[src/rtl/im2col_conv_strip.sv]
`default_nettype none
// ============================================================================
// Module  : im2col_conv_strip
// Brief   : KxK strided convolution over one BRAM-resident strip, one MAC per
//           cycle, saturated result on a valid/ready stream.
// Revision: 1.0 - initial release
// ============================================================================
module im2col_conv_strip #(
    parameter int DATA_W = 9,
    parameter int K      = 3,
    parameter int IMG_W  = 224,
    parameter int IMG_H  = 28,
    parameter int STRIDE = 1,
    parameter int ADDR_W = 16,
    parameter int RD_LAT = 2,
    parameter int ACC_W  = 24,
    parameter int OUT_W  = 16
) (
    input  logic              clk,
    input  logic              reset,
    input  logic              k_wr_en,
    input  logic [7:0]        k_wr_idx,
    input  logic [DATA_W-1:0] k_wr_data,
    input  logic [ADDR_W-1:0] base_addr,
    input  logic              start,
    output logic              fmap_rd_en,
    output logic [ADDR_W-1:0] fmap_addr,
    input  logic [DATA_W-1:0] fmap_data,
    output logic              out_valid,
    input  logic              out_ready,
    output logic [OUT_W-1:0]  out_data,
    output logic              out_last,
    output logic              busy,
    output logic              done
);

    localparam int c_NK = K * K;
    localparam int c_OW = (IMG_W - K) / STRIDE + 1;
    localparam int c_OH = (IMG_H - K) / STRIDE + 1;
    localparam int c_NW = $clog2(c_NK + 1);
    localparam int c_DW = $clog2(RD_LAT + 1);
    localparam int c_PW = 2 * DATA_W;

    localparam logic signed [ACC_W-1:0] c_SAT_MAX = {{(ACC_W-OUT_W+1){1'b0}}, {(OUT_W-1){1'b1}}};
    localparam logic signed [ACC_W-1:0] c_SAT_MIN = {{(ACC_W-OUT_W+1){1'b1}}, {(OUT_W-1){1'b0}}};
    localparam logic [OUT_W-1:0]        c_OUT_MAX = {1'b0, {(OUT_W-1){1'b1}}};
    localparam logic [OUT_W-1:0]        c_OUT_MIN = {1'b1, {(OUT_W-1){1'b0}}};

    localparam logic [2:0] S_IDLE  = 3'd0;
    localparam logic [2:0] S_ISSUE = 3'd1;
    localparam logic [2:0] S_DRAIN = 3'd2;
    localparam logic [2:0] S_EMIT  = 3'd3;
    localparam logic [2:0] S_DONE  = 3'd4;

    logic [2:0]               r_state;
    logic signed [DATA_W-1:0] r_kern [c_NK];
    logic [ADDR_W-1:0]        r_base;
    logic [15:0]              r_row;
    logic [15:0]              r_col;
    logic [2:0]               r_i;
    logic [2:0]               r_j;
    logic [c_NW-1:0]          r_iss;
    logic [c_NW-1:0]          r_n;
    logic [c_DW-1:0]          r_drn;
    logic [RD_LAT-1:0]        r_pipe;
    logic signed [ACC_W-1:0]  r_acc;
    logic                     r_valid;
    logic                     r_last;
    logic                     r_busy;
    logic                     r_done;
    logic [OUT_W-1:0]         r_data;

    logic                     w_issue;
    logic [31:0]              w_offset;
    logic signed [DATA_W-1:0] w_coef;
    logic signed [c_PW-1:0]   w_prod;
    logic signed [ACC_W-1:0]  w_acc_next;
    logic [OUT_W-1:0]         w_sat;
    logic                     w_col_end;
    logic                     w_last_win;

    assign w_issue    = (r_state == S_ISSUE);
    assign w_offset   = (32'(r_row) * 32'(STRIDE) + 32'(r_i)) * 32'(IMG_W)
                      + 32'(r_col) * 32'(STRIDE) + 32'(r_j);
    assign w_col_end  = (r_col == 16'(c_OW - 1));
    assign w_last_win = (r_row == 16'(c_OH - 1)) && w_col_end;

    assign fmap_rd_en = w_issue;
    assign fmap_addr  = w_issue ? r_base + ADDR_W'(w_offset) : '0;
    assign out_valid  = r_valid;
    assign out_data   = r_data;
    assign out_last   = r_last;
    assign busy       = r_busy;
    assign done       = r_done;

    // Returning data arrive in issue order, so the n-th return pairs with kernel[n].
    always_comb begin
        w_coef = '0;
        for (int n = 0; n < c_NK; n++) begin
            if (r_n == c_NW'(n)) w_coef = r_kern[n];
        end
    end

    assign w_prod = c_PW'(w_coef) * c_PW'($signed(fmap_data));

    always_comb begin
        w_acc_next = r_acc;
        if (r_pipe[RD_LAT-1]) w_acc_next = r_acc + ACC_W'(w_prod);
        if (w_acc_next > c_SAT_MAX)      w_sat = c_OUT_MAX;
        else if (w_acc_next < c_SAT_MIN) w_sat = c_OUT_MIN;
        else                             w_sat = OUT_W'(w_acc_next);
    end

    always_ff @(posedge clk or posedge reset) begin
        if (reset) begin
            r_state <= S_IDLE;
            r_base  <= '0;
            r_row   <= '0;
            r_col   <= '0;
            r_i     <= '0;
            r_j     <= '0;
            r_iss   <= '0;
            r_n     <= '0;
            r_drn   <= '0;
            r_pipe  <= '0;
            r_acc   <= '0;
            r_valid <= 1'b0;
            r_last  <= 1'b0;
            r_busy  <= 1'b0;
            r_done  <= 1'b0;
            r_data  <= '0;
            for (int n = 0; n < c_NK; n++) r_kern[n] <= '0;
        end else begin
            r_done    <= 1'b0;
            r_pipe[0] <= w_issue;
            for (int n = 1; n < RD_LAT; n++) r_pipe[n] <= r_pipe[n-1];
            if (r_pipe[RD_LAT-1]) begin
                r_acc <= w_acc_next;
                r_n   <= r_n + 1'b1;
            end
            if (k_wr_en && !r_busy) begin
                for (int n = 0; n < c_NK; n++) begin
                    if (k_wr_idx == 8'(n)) r_kern[n] <= $signed(k_wr_data);
                end
            end

            case (r_state)
                S_IDLE: begin
                    if (start) begin
                        r_base  <= base_addr;
                        r_row   <= '0;
                        r_col   <= '0;
                        r_busy  <= 1'b1;
                        r_iss   <= '0;
                        r_i     <= '0;
                        r_j     <= '0;
                        r_acc   <= '0;
                        r_n     <= '0;
                        r_state <= S_ISSUE;
                    end
                end
                S_ISSUE: begin
                    if (r_iss == c_NW'(c_NK - 1)) begin
                        r_drn   <= '0;
                        r_state <= S_DRAIN;
                    end else begin
                        r_iss <= r_iss + 1'b1;
                        if (r_j == 3'(K - 1)) begin
                            r_j <= '0;
                            r_i <= r_i + 1'b1;
                        end else begin
                            r_j <= r_j + 1'b1;
                        end
                    end
                end
                S_DRAIN: begin
                    // The final product lands on this same edge, so latch the bypassed sum.
                    if (r_drn == c_DW'(RD_LAT - 1)) begin
                        r_valid <= 1'b1;
                        r_data  <= w_sat;
                        r_last  <= w_last_win;
                        r_state <= S_EMIT;
                    end else begin
                        r_drn <= r_drn + 1'b1;
                    end
                end
                S_EMIT: begin
                    if (out_ready) begin
                        r_valid <= 1'b0;
                        r_last  <= 1'b0;
                        if (w_last_win) begin
                            r_done  <= 1'b1;
                            r_busy  <= 1'b0;
                            r_row   <= '0;
                            r_col   <= '0;
                            r_state <= S_DONE;
                        end else begin
                            r_iss   <= '0;
                            r_i     <= '0;
                            r_j     <= '0;
                            r_acc   <= '0;
                            r_n     <= '0;
                            r_state <= S_ISSUE;
                            if (w_col_end) begin
                                r_col <= '0;
                                r_row <= r_row + 1'b1;
                            end else begin
                                r_col <= r_col + 1'b1;
                            end
                        end
                    end
                end
                S_DONE:  r_state <= S_IDLE;
                default: r_state <= S_IDLE;
            endcase
        end
    end

endmodule
`default_nettype wire

[config.mk]
export PLATFORM = ihp-sg13g2
export DESIGN_NAME = im2col_conv_strip
export DESIGN_NICKNAME = d
export VERILOG_FILES = /design/src/rtl/im2col_conv_strip.sv
export SDC_FILE = /design/constraint.sdc
export NUM_CORES = 1
export LEC_CHECK = 0
export BUFFER_PORTS_ARGS = -buffer_cell sg13g2_buf_2
export CAP_MARGIN = 30
export CORE_MARGIN = 20
export CORE_UTILIZATION = 25
export DETAILED_ROUTE_END_ITERATION = 8
export HOLD_SLACK_MARGIN = 0.06
export PLACE_DENSITY = 0.44
export SYNTH_ARGS = -nofsm -noshare
export SYNTH_HDL_FRONTEND = slang
export SYNTH_SLANG_ARGS = --single-unit
export TNS_END_PERCENT = 100
[constraint.sdc]
create_clock -name clk -period 4.82 [get_ports clk]
set_input_delay 0.241 -clock clk [delete_from_list [all_inputs] [get_ports clk]]
set_output_delay 0.241 -clock clk [all_outputs]
set_load 0.01 [all_outputs]
## Word-level counts from Yosys, hierarchy flattened

Cells that the tools add are included.

| word-level totals | value |
|---|---|
| flip-flop bits (word level) | 194 |
| bits in latches | 0 |
| memory bits (writable) | 0 |
| ROM bits | 0 |
| input bits | 47 |
| memories | 0 |

| cells by class | value |
|---|---|
| add/sub/neg operators | 12 |
| multipliers | 2 |
| divide/modulo/power cells | 0 |
| $lt $le $gt $ge | 2 |
| equal/unequal tests | 34 |
| shift operators | 0 |
| muxes and demuxes | 67 |
| bitwise gates (word level) | 0 |
| reduce and logical (&&, ||, !) cells | 29 |

Operator list:

| kind | number |
|---|---|
| 2-to-1 mux 16 bit | 10 |
| 2-to-1 mux 24 bit | 5 |
| 2-to-1 mux 9 bit | 9 |
| case mux 16 bit (2 select lines) | 2 |
| case mux 24 bit (2 select lines) | 1 |
| 2-to-1 mux 3 bit | 12 |
| adder 16 x 1 -> 16 bit, second input constant | 2 |
| adder 16 bit | 2 |
| == test 8 x 3 -> 1 bit, second input constant | 4 |
| 2-to-1 mux 4 bit | 8 |
| adder 24 x 18 -> 24 bit | 1 |
| > comparator 24 x 16 -> 1 bit, second input constant | 1 |
| less-than comparator 24 x 16 -> 1 bit, second input constant | 1 |
| AND reduction 2 bit | 11 |
| multiplier 9 x 9 -> 18 bit | 1 |
| case mux 3 bit (3 select lines) | 2 |
| adder 16 x 3 -> 17 bit | 1 |
| multiplier 17 x 3 -> 11 bit, second input constant | 1 |
| adder 16 x 3 -> 16 bit | 1 |
| == test 16 x 5 -> 1 bit, second input constant | 1 |
| == test 16 x 8 -> 1 bit, second input constant | 1 |
| == test 4 x 3 -> 1 bit, second input constant | 4 |
| == test 8 x 2 -> 1 bit, second input constant | 2 |
| inequality test 2 bit, second input constant | 7 |
| 31 further kinds | 56 |

## Depth between registers and ports, before layout

Gate-level depths: netlist (run 1).

| depth | value |
|---|---|
| word-level depth | 17 |
| gate-level depth with buffers | 38 |

## Worst setup path after synthesis (run 1)

No wires, ideal clock.

| timing | value |
|---|---|
| kind | register to register |
| start | reg r_n[0] |
| end | reg r_data[0] (netlist: out_data[0]) |
| library setup time | 0.123 ns |
| arrival time | 4.080 ns |
| required time | 4.697 ns |
| slack | 0.616 ns |
| cell stages (with the launch flop) | 36 |
| path buffers | 10 |
| period minus slack after synthesis | 4.204 ns |
| cells stage by stage | dfrbpq_1 -> buf_16 -> buf_16 -> mux2_1 -> nand3b_1 -> nand4_1 -> buf_4 -> buf_8 -> o21ai_1 -> buf_1 -> xnor2_1 -> xnor2_1 -> buf_1 -> a21oi_1 -> a221oi_1 -> xnor2_1 -> xnor2_1 -> xnor2_1 -> o21ai_1 -> and3_1 -> buf_2 -> xor2_1 -> a221oi_1 -> nand2b_1 -> o21ai_1 -> nand2_2 -> a221oi_1 -> a221oi_1 -> xnor2_1 -> nand2_1 -> xnor2_1 -> buf_2 -> o21ai_1 -> buf_2 -> buf_4 -> a21oi_2 |

| between the ends | value |
|---|---|
| cells in the longest elaborated chain, start to end | 16 |

RTL lines:

| element | line | source |
|---|---|---|
| from (decl) | 63 | `logic [c_NW-1:0] r_n;` |
| from (signal assigned) | 139 | `r_n <= r_n + 1'b1;` |
| zero test 4 bit | 100 | `if (r_n == c_NW'(n)) w_coef = r_kern[n];` |
| 2-to-1 mux 9 bit (8 in series) | 100 |  |
| 2-to-1 mux 9 bit * | 100 |  |
| multiplier 9 x 9 -> 18 bit * | 104 | `assign w_prod = c_PW'(w_coef) * c_PW'($signed(fmap_data));` |
| adder 24 x 18 -> 24 bit * | 108 | `if (r_pipe[RD_LAT-1]) w_acc_next = r_acc + ACC_W'(w_prod);` |
| 2-to-1 mux 24 bit * | 108 |  |
| less-than comparator 24 x 16 -> 1 bit | 110 | `else if (w_acc_next < c_SAT_MIN) w_sat = c_OUT_MIN;` |
| 2-to-1 mux 16 bit | 110 |  |
| 2-to-1 mux 16 bit * | 109 | `if (w_acc_next > c_SAT_MAX) w_sat = c_OUT_MAX;` |
| to (signal assigned) | 180 | `r_data <= w_sat;` |
| to (decl) | 71 | `logic [OUT_W-1:0] r_data;` |

Every way passes the cells marked *; elsewhere a longest branch is shown, timed or not.
A chain may end at the register's enable or synchronous reset.

## Final worst setup path (run 1)

| timing | value |
|---|---|
| start | reg r_n[3] |
| end | reg r_data[13] (netlist: out_data[13]) |

The elaborated chain is that of the path after synthesis.

==> results of run 1 <==
-- layer usage --
metal	up-vias	GRT usage [%]
Metal5	-	0
Metal4	10	0.175
Metal3	414	10.6
Metal2	8614	15.1
Metal1	9693	-
-- power groups by stage --
| stage | combinational (mW) | clock, mW | sequential (mW) |
|---|---|---|---|
| final | 2.30 | 2.09 | 2.66 |
| after global routing | 2.57 | 2.21 | 2.70 |
| after floorplan | 1.69 | 0 | 2.59 |
| after CTS | 2.18 | 2.12 | 2.67 |
| after global placement | 2.14 | 0 | 2.68 |
| after detailed placement | 2.16 | 0 | 2.68 |
-- path summary, 6_finish.rpt --
path	start	endpoint	cells after the start
worst max-delay path	r_n[3]	out_data[13]	32
worst min-delay path	start	r_state[0]	3
worst max register to register	r_n[3]	out_data[13]	32
worst min register to register	r_pipe[0]	r_pipe[1]	0
max in group asynchronous	reset	r_acc[8]	7
min in group asynchronous	reset	r_kern[76]	2
-- kinds of logic (layout without fill, tap and decap cells) --
kind of cell	Yosys count	count (layout)	share of synthesized area [%]
simple gates	1038	1038	26.5
mux	140	140	7.37
compound gates	563	563	16.8
flops	194	194	27.6
xor+xnor	291	291	12.2
buf+inv	403	723	9.59
-- through the flow --
| stage | setup slack, ps | setup TNS, ps | util (%) | hold slack (ps) | power [mW] |
|---|---|---|---|---|---|
| after global routing | -298 | -4080 | 29.0 | 70.0 | 7.47 |
| after global placement | -161 | -2190 | 25.5 | 185 | 4.81 |
| after detailed placement | -205 | -2690 | 25.5 | 186 | 4.84 |
| after CTS | 0.0853 | 0 | 27.4 | 60.2 | 6.96 |
| final | 145 | 0 | 29.0 | 183 | 7.05 |
| after floorplan | 616 | 0 | - | 184 | 4.28 |
-- critical path: cells and delay by family, from the launching register on --
| family | cells | cell delay [ps] |
|---|---|---|
| and+or+nand+nor | 12 | 1610 |
| AOI/OAI and AO/OA | 7 | 1210 |
| buffers and inverters | 9 | 900 |
| muxes | 2 | 310 |
| xor gates and xnor gates | 2 | 280 |
| DFF | 1 | 210 |
-- layout by cell type (no fill, tap or decap), types with 73 or more instances in the layout --
| cell type | instances |
|---|---|
| xor2_1 | 73 |
| xnor2_1 | 218 |
| dfrbpq_1 | 187 |
| mux2_1 | 138 |
| o21ai_1 | 226 |
| a21oi_1 | 134 |
| inv_1 | 77 |
| buf_2 | 158 |
| and2_1 | 74 |
| nor2_1 | 256 |
| buf_1 | 382 |
| nand2_1 | 213 |
| nand3_1 | 102 |
-- cell usage after synthesis (54+ instances only) --
library cell | number | area, um^2
dfrbpq_1 | 194 | 9500
xnor2_1 | 218 | 3160
nand3_1 | 102 | 925
nand2_1 | 219 | 1590
xor2_1 | 73 | 1060
a22oi_1 | 54 | 586
a21oi_1 | 157 | 1420
buf_1 | 250 | 1810
nor3_1 | 61 | 553
a21o_1 | 60 | 762
inv_1 | 75 | 408
mux2_1 | 139 | 2520
o21ai_1 | 226 | 2050
nor2_1 | 263 | 1910
and2_1 | 76 | 689
-- cell type report --
| type | count | area [um^2] | share of cell area [%] |
|---|---|---|---|
| Inverter | 75 | 408 | 1.04 |
| Clock buffer | 49 | 2220 | 5.64 |
| Sequential cell | 194 | 9520 | 24.2 |
| Timing Repair Buffer | 597 | 5230 | 13.3 |
| Multi-Input combinational cell | 2032 | 22000 | 55.9 |
| Clock inverter | 2 | 10.9 | 0.0276 |
-- state kept, by name, indices dropped and copies added, names as in the netlist, 2 cells and up --
name / flops
r_pipe: 2
r_base: 16
r_state: 3
out_data: 16
r_n: 4
r_i: 3
r_j: 3
r_iss: 4
r_kern: 81
r_acc: 24
r_drn: 2
r_row: 16
r_col: 16
-- what timing repair did --
item	4_1_cts	5_1_grt
hold buffers	9	16
setup endpoints to repair	16	24
pin swaps	21	183
resized for setup	4	109
setup buffers	17	171
hold endpoints to repair	9	20
==> flow_summary.toml, run 1 <==
[status]
status = "complete, but fails checks"
violations = "fanout limit"

[pwr]
p_leak_nw = 6220
p_clk_share_pct = 29.6
p_sw_mw = 2.06
p_int_mw = 4.99
power_density_nw_per_um2 = 179
seq_power_share_pct = 37.7
power_frac_comb_pct = 32.7
switching_share_pct = 29.2
vdd_drop_max_v = 0.00560

[routing]
drtIter0Drc = 942
wl_per_cell_um = 29.0
wirelength_mm = 85.5
metal4_length_mm = 2.43
top_layer = "Metal5"
wl_metal2_mm = 44.6
via_per_inst = 6.35
drc = 0
wl_metal3_mm = 38.4
dr.pass1.iters = 5
final_antenna_net_count = 0
num_vias = 18700

[synth]
synth_cell_types = 39
syn_nets = 2676
avgSynthCellArea_um2 = 13.1
syn_inst = 2629
synth.cell_area_um2 = 34500
synthFlopType = "dfrbpq_1"
yosysSeqAreaShare_pct = 27.6
ys_warn_count = 1
ys_ff_latch = 194

[die]
die_w_um = 411
dieArea_um2 = 169000
fp.dieH_um = 411
ios = 84
rows = 97
start_util_pct = 25.4
coreArea_um2 = 136000
tap_cells = 0

[critical_path]
endpoint_kind = "flip-flop"
critPathRequiredTime_ps = 5000
path_max_fanout = 8
cpMostUsedCell = "buf_1"
arrival_ps = 4850
reg2reg_slack_ps = 150
critPathMaxStageDelay_ps = 250
path_class = "reg2reg"
crit_slowest_cell = "a221oi_1"
crit_path_start_kind = "flip-flop"

[cts]
clk-insertion-delay-late_ps = 330
cts_tree = "done"
clk_path_buf_depth = 3
cts.sinks = 194
cts_buffers = 49
ctsRootBufferMaster = "buf_16"
path_clk_slew_ps = 20
h-tree-depth = 5

[hold_path]
timing.hold.worst.class = "in2reg"

[run]
cap_viol_max_count = 0

[timing]
setup_viol = 0
hold_viol = 0
worst_slew_margin_rel_pct = 77.5
period_needed_ps = 4670
drv_fanout = 1
slew_viol_final = 0
period_share_pct = 97.0
clock.fmax_ghz = 0.214
tightest_slew_ps = 564
fin_worst_skew_ps = 38.1
rsz0062_at_grt = "true"

[layout]
nNetsFinal = 2996
finalNonFillerCells = 2949
antenna_cells = 0
layout-drive-gt1-share_pct = 11.6
areaGrowthSynthToFinish_pct = 14.2
final_area_um2 = 39400
fillCellCount = 9318

[global_route]
grt_pass1_wl_mm = 128
antenna_found_initial = 0
track_usage_pct = 6.37
grt_max_degree = 17
grt_pass1_vias = 18400
overflow = 0

[place]
dp.cells = 2685
numPortBuffers = 83
dpl.hpwl_mm = 68.5
dpl_cell_area_um2 = 34700
globalplace.congestion = 0.498
Power figures use the tool's default switching activity.
==> run 2, diff against run 1 <==
--- a/config.mk
+++ b/config.mk
@@ -5,6 +5,7 @@
 export SDC_FILE = /design/constraint.sdc
 export NUM_CORES = 1
 export LEC_CHECK = 0
+export ABC_AREA = 1
 export BUFFER_PORTS_ARGS = -buffer_cell sg13g2_buf_2
 export CAP_MARGIN = 30
 export CORE_MARGIN = 20
==> run 2 against run 1 <==
The run still ends with fanout limit unresolved; combinational power increased by 18%; count of clock-buffer cells in the layout is the same; design area is 19% lower; global-route usage fell by 1.0 points; sequential share of layout area grew 5.7 points; first-iteration DRC count decreased by 55%; utilization shrank 0.52 points; setup slack better by 380 ps; largest cell class unchanged.
==> flow_summary.toml, run 2 <==
[status]
status = "complete, but fails checks"
violations = "fanout limit"

[routing]
dr.pass1.iters = 5
metal4_length_um = 591
wl_metal2_mm = 30.2
num_vias = 14000
drtIter0Drc = 426
via_per_inst = 5.68
final_antenna_net_count = 0
wl_metal3_mm = 27.7
wirelength_mm = 58.5
drc = 0
wl_per_cell_um = 23.7
top_layer = "Metal4"

[synth]
syn_inst = 2266
avgSynthCellArea_um2 = 12.6
synthFlopType = "dfrbpq_1"
synth_top_area_share_pct = 33.4
yosys.area.top_type = "dfrbpq_1"
ys_warn_count = 1
synthTopCellsByArea = "dfrbpq_1 (33%), nand2_1 (11%), xnor2_1 (8.2%)"
syn_nets = 2313
synth.most_common_cell = "nand2_1"
synth_cell_types = 37
synthTopCellsByCount = "nand2_1 (423), inv_1 (239), nor2_1 (209)"
ys_ff_latch = 194
yosysSeqAreaShare_pct = 33.4
synth.cell_area_um2 = 28500

[die]
rows = 88
start_util_pct = 25.4
fp.dieH_um = 378
dieArea_um2 = 143000
coreArea_um2 = 112000
tap_cells = 0
die_w_um = 378
ios = 84

[layout]
final_area_um2 = 31900
antenna_cells = 0
areaGrowthSynthToFinish_pct = 11.9
regMostFlops = "r_kern"
mostFrequentLayoutCell = "nand2_1"
largest_reg_flops = 81
reg.largest.list = "r_kern (81), r_acc (24)"
utilization_pct = 28.4
layout_common_cells = "nand2_1 (420), inv_1 (241), nor2_1 (207)"
nNetsFinal = 2512
layout-drive-gt1-share_pct = 12.3

[timing]
worst_slew_margin_rel_pct = 83.9
period_needed_ps = 4300
fin_worst_skew_ps = 23.7
finalSetupTns_ps = 0
period_share_pct = 89.2
slew_viol_final = 0
finalWorstSetupSlack_ps = 521
setup_viol = 0
whs_ps = 133
drv_fanout = 1
tightest_slew_ps = 403
hold_viol = 0
clock.fmax_ghz = 0.233

[cts]
cts.sinks = 194
clk-insertion-delay-late_ps = 320
ctsRootBufferMaster = "buf_16"
h-tree-depth = 5
cts_tree = "done"
path_clk_slew_ps = 20
clk_path_buf_depth = 3
cts_buffers = 49

[hold_path]
timing.hold.worst.class = "in2reg"
min_to = "r_kern[12]"
min_path_cells = 3
min_from = "k_wr_data[3]"

[critical_path]
crit_path_start_kind = "flip-flop"
r2r_end = "out_data[12]"
reg2reg_slack_ps = 520
r2r_start = "r_n[2]"
endpoint_kind = "flip-flop"
crit_slowest_cell = "dfrbpq_2"
critPathRequiredTime_ps = 4990
path_delay_family = "simple AND/OR/NAND/NOR gates"
worst_r2r_path_depth = 35
critPathMaxStageDelay_ps = 220
path_class = "reg2reg"
path_max_fanout = 7
cp_num_buf_inv = 6
cp-startpoint = "r_n[2]"
arrival_ps = 4470

[global_route]
grt_pass1_wl_mm = 91.3
grt_pass1_vias = 14400
antenna_found_initial = 0
track_usage_pct = 5.36
grt_max_degree = 17
overflow = 0

[pwr]
p_leak_nw = 5140
vdd_drop_max_v = 0.00887
power_density_nw_per_um2 = 237

[place]
pre_cts_ws_ps = 103
dpl.hpwl_mm = 47.9
dpl_cell_area_um2 = 28700
globalplace.congestion = 0.492
numPortBuffers = 83

[run]
cap_viol_max_count = 0
==> run 2: cell types whose count changed in the layout (fill, tap and decap cells not counted), sizes merged, moves of 44 or more <==
cell / previous run / this run
xnor2: 218 / 160
a21oi: 175 / 131
nand4: 51 / 4
mux2: 140 / 6
buf: 621 / 285
and2: 76 / 31
nand2: 222 / 504
inv: 77 / 259
o21ai: 226 / 168
a22oi: 54 / 6
==> run 2: worst max path at each step <==
stage              endpoint  slack, ps  cells past startpoint
2_1_floorplan   out_data[2]       1010                     45
3_3_place_gp   out_data[10]        160                     35
3_5_place_dp   out_data[12]        100                     35
4_1_cts        out_data[12]         90                     36
5_1_grt        out_data[12]         -6                     45
6_report       out_data[12]        520                     35
==> run 2: timing repair <==
item                                    CTS  global route
hold buffers                             16             5
endpoints found under the setup margin    0            18
setup buffers                             0            54
hold endpoints to repair                 16             6
gates resized for setup                   0            16
==> run 2: cell families (layout without fill, tap and decap cells) <==
family                    count (synthesis)  in the layout  synth area share (%)
and+or+nand+nor                        1109           1109                  32.4
buffers and inverters                   366            565                  9.43
AOI/OAI and AO/OA                       332            332                  11.3
xor gates and xnor gates                259            259                  13.2
DFF                                     194            194                  33.4
muxes                                     6              6                 0.382
==> run 2: routing by layer <==
layer   track usage, %  vias to the layer above
Metal1               -                     7688
Metal2            12.1                     6204
Metal3            9.52                      108
Metal4               0                        0
Metal5               0                        -
==> run 2: worst reg2reg max path, delay by kind of cell, from the launching register on <==
kind                      cells  stage delay (ps)
and+or+nand+nor              18             1770
xor gates and xnor gates      7             1140
buffers and inverters         6              550
AOI/OAI and AO/OA             4              510
DFF                           1              220
==> run 2: through the flow <==
step | instances | power [mW]
after floorplan | 2266 | 4.88
after global placement | 2339 | 5.44
after detailed placement | 2339 | 5.46
after CTS | 2406 | 7.57
after global routing | 2465 | 8.06
final | 2465 | 7.56
==> run 2: power breakdown <==
group / internal, mW / total (mW) / switching, mW
combinational: 1.11 / 2.72 / 1.61
clock: 1.47 / 2.07 / 0.596
sequential: 2.61 / 2.76 / 0.151
==> run 2: area by class of cell <==
class | instances | area, um^2
Inverter | 257 | 1460
Clock buffer | 49 | 2220
Fill cell | 7763 | 80200
Multi-Input combinational cell | 1706 | 16300
Sequential cell | 194 | 9510
Clock inverter | 2 | 10.9
Timing Repair Buffer | 257 | 2330
==> run 3, diff against run 2 <==
--- a/config.mk
+++ b/config.mk
@@ -9,10 +9,10 @@
 export BUFFER_PORTS_ARGS = -buffer_cell sg13g2_buf_2
 export CAP_MARGIN = 30
 export CORE_MARGIN = 20
-export CORE_UTILIZATION = 25
+export CORE_UTILIZATION = 60
 export DETAILED_ROUTE_END_ITERATION = 8
 export HOLD_SLACK_MARGIN = 0.06
-export PLACE_DENSITY = 0.44
+export PLACE_DENSITY = 0.84
 export SYNTH_ARGS = -nofsm -noshare
 export SYNTH_HDL_FRONTEND = slang
 export SYNTH_SLANG_ARGS = --single-unit
==> run 3 against run 2 <==
The run still ends with fanout limit unresolved; first-iteration DRC count is 89% higher; register-to-register slack got worse by 140 ps; clock skew shrank 5.8 ps; largest cell class unchanged; largest power group unchanged.
==> flow_summary.toml, run 3 (synthesis results as in run 2) <==
[layout]
fillCellCount = 2327
nNetsFinal = 2482
antenna_cells = 0
mostFrequentLayoutCell = "nand2_1"
utilization_pct = 67.1
largest_reg_flops = 81
finalNonFillerCells = 2435
layout-drive-gt1-share_pct = 12.2
areaGrowthSynthToFinish_pct = 8.45
regMostFlops = "r_kern"
layout_common_cells = "nand2_1 (419), inv_1 (240), nor2_1 (209)"
final_area_um2 = 30900
reg.largest.list = "r_kern (81), r_acc (24)"

[place]
pre_cts_ws_ps = 177
globalplace.congestion = 0.521
dpl.hpwl_mm = 42.0
dp.cells = 2333
dpl_cell_area_um2 = 28700
numPortBuffers = 83

[critical_path]
path_class = "reg2reg"
arrival_ps = 4690
endpoint_kind = "flip-flop"
crit_slowest_cell = "dfrbpq_1"
path_max_fanout = 8
critPathRequiredTime_ps = 5070
crit_path_start_kind = "flip-flop"
critPathMaxStageDelay_ps = 260

[cts]
cts_buffers = 49
cts_tree = "done"
cts.sinks = 194
ctsRootBufferMaster = "buf_8"
clk-insertion-delay-late_ps = 380
path_clk_slew_ps = 30
clk_path_buf_depth = 3
h-tree-depth = 5

[routing]
wl_metal3_mm = 23.0
wl_per_cell_um = 22.0
drc = 0
wl_metal2_mm = 28.2
metal4_length_mm = 2.39
wirelength_mm = 53.6
via_per_inst = 5.96
final_antenna_net_count = 0
num_vias = 14500
dr.pass1.iters = 4
drtIter0Drc = 805

[pwr]
power_frac_comb_pct = 39.1
switching_share_pct = 32.9
vdd_drop_max_v = 0.00471
p_int_mw = 4.66
p_leak_nw = 1120
power_density_nw_per_um2 = 225
p_sw_mw = 2.29
seq_power_share_pct = 39.5
p_clk_share_pct = 21.4

[timing]
hold_viol = 0
period_share_pct = 92.2
slew_viol_final = 0
whs_ps = 84.0
drv_fanout = 1
fin_worst_skew_ps = 17.8
finalWorstSetupSlack_ps = 378
period_needed_ps = 4440
clock.fmax_ghz = 0.225
worst_slew_margin_rel_pct = 81.8
tightest_slew_ps = 456
setup_viol = 0

[global_route]
grt_pass1_vias = 14000
grt_pass1_wl_mm = 85.6
track_usage_pct = 10.5
grt_max_degree = 17
antenna_found_initial = 0
overflow = 0

[die]
coreArea_um2 = 46000
start_util_pct = 61.9
ios = 84
dieArea_um2 = 66500
tap_cells = 0
die_w_um = 258
rows = 56
fp.dieH_um = 258

[hold_path]
timing.hold.worst.class = "in2reg"

[status]
status = "complete, but fails checks"
violations = "fanout limit"

[run]
cap_viol_max_count = 0
run 3: cell count changes in the layout (fill, tap and decap cells not counted), moves of 2 or more:
cell / previous run / this run
nor2_2: 26 / 24
buf_16: 49 / 16
dlygate4sd3_1: 21 / 23
buf_2: 85 / 87
nor2_1: 207 / 209
buf_8: 4 / 34
buf_1: 139 / 109
run 3: metal layers:
metal   vias up  share of wire (%)  track usage (%)
Metal1     7613                  -                -
Metal2     6475                 53             26.3
Metal3      413                 43             16.6
Metal4        2                4.5            0.111
Metal5        -              0.082                0
run 3: critical path, delay by kind of cell (launching register included):
kind	cells	cell delay, ps
simple gates	31	2780
xor+xnor	1	160
buf+inv	4	470
flops	1	260
compound gates	5	650
run 3: area by class of cell:
cell class | count | area, um^2 | area share, %
clock inverters | 2 | 10.9 | 0.0352
repair buffers | 227 | 2080 | 6.74
inverters | 257 | 1460 | 4.73
flip-flops and latches | 194 | 9510 | 30.8
multi-input cells | 1706 | 16300 | 52.8
clock buffers | 49 | 1500 | 4.87
run 3: path summary, 6_finish.rpt:
check                        startpoint          end  slack (ps)  cells after the start
max reg2reg                      r_n[2]  out_data[1]         380                     41
min in group asynchronous         reset   r_kern[30]         220                      2
min reg2reg                   r_pipe[0]    r_pipe[1]         190                      0
min                        base_addr[2]    r_base[2]          80                      3
max                              r_n[2]  out_data[1]         380                     41
max in group asynchronous         reset  out_data[7]        3420                      7
run 3: power by group through the flow:
stage          registers, mW  clock network, mW  logic [mW]
2_1_floorplan           2.73                  0        2.15
3_3_place_gp            2.75                  0        2.54
3_5_place_dp            2.76                  0        2.64
4_1_cts                 2.75               1.50        2.67
5_1_grt                 2.77               1.56        3.01
6_report                2.75               1.49        2.72
run 3: stage by stage:
step           power [mW]  TNS, ps
6_report             6.95        0
5_1_grt              7.35     -223
4_1_cts              6.91        0
3_5_place_dp         5.40        0
3_3_place_gp         5.29        0
2_1_floorplan        4.88        0
run 3: what timing repair did:
item                       CTS  global route
hold buffers                21             2
setup buffers                0            28
hold endpoints to repair    21             2
setup endpoints to repair    0            16
resized for setup            0            16
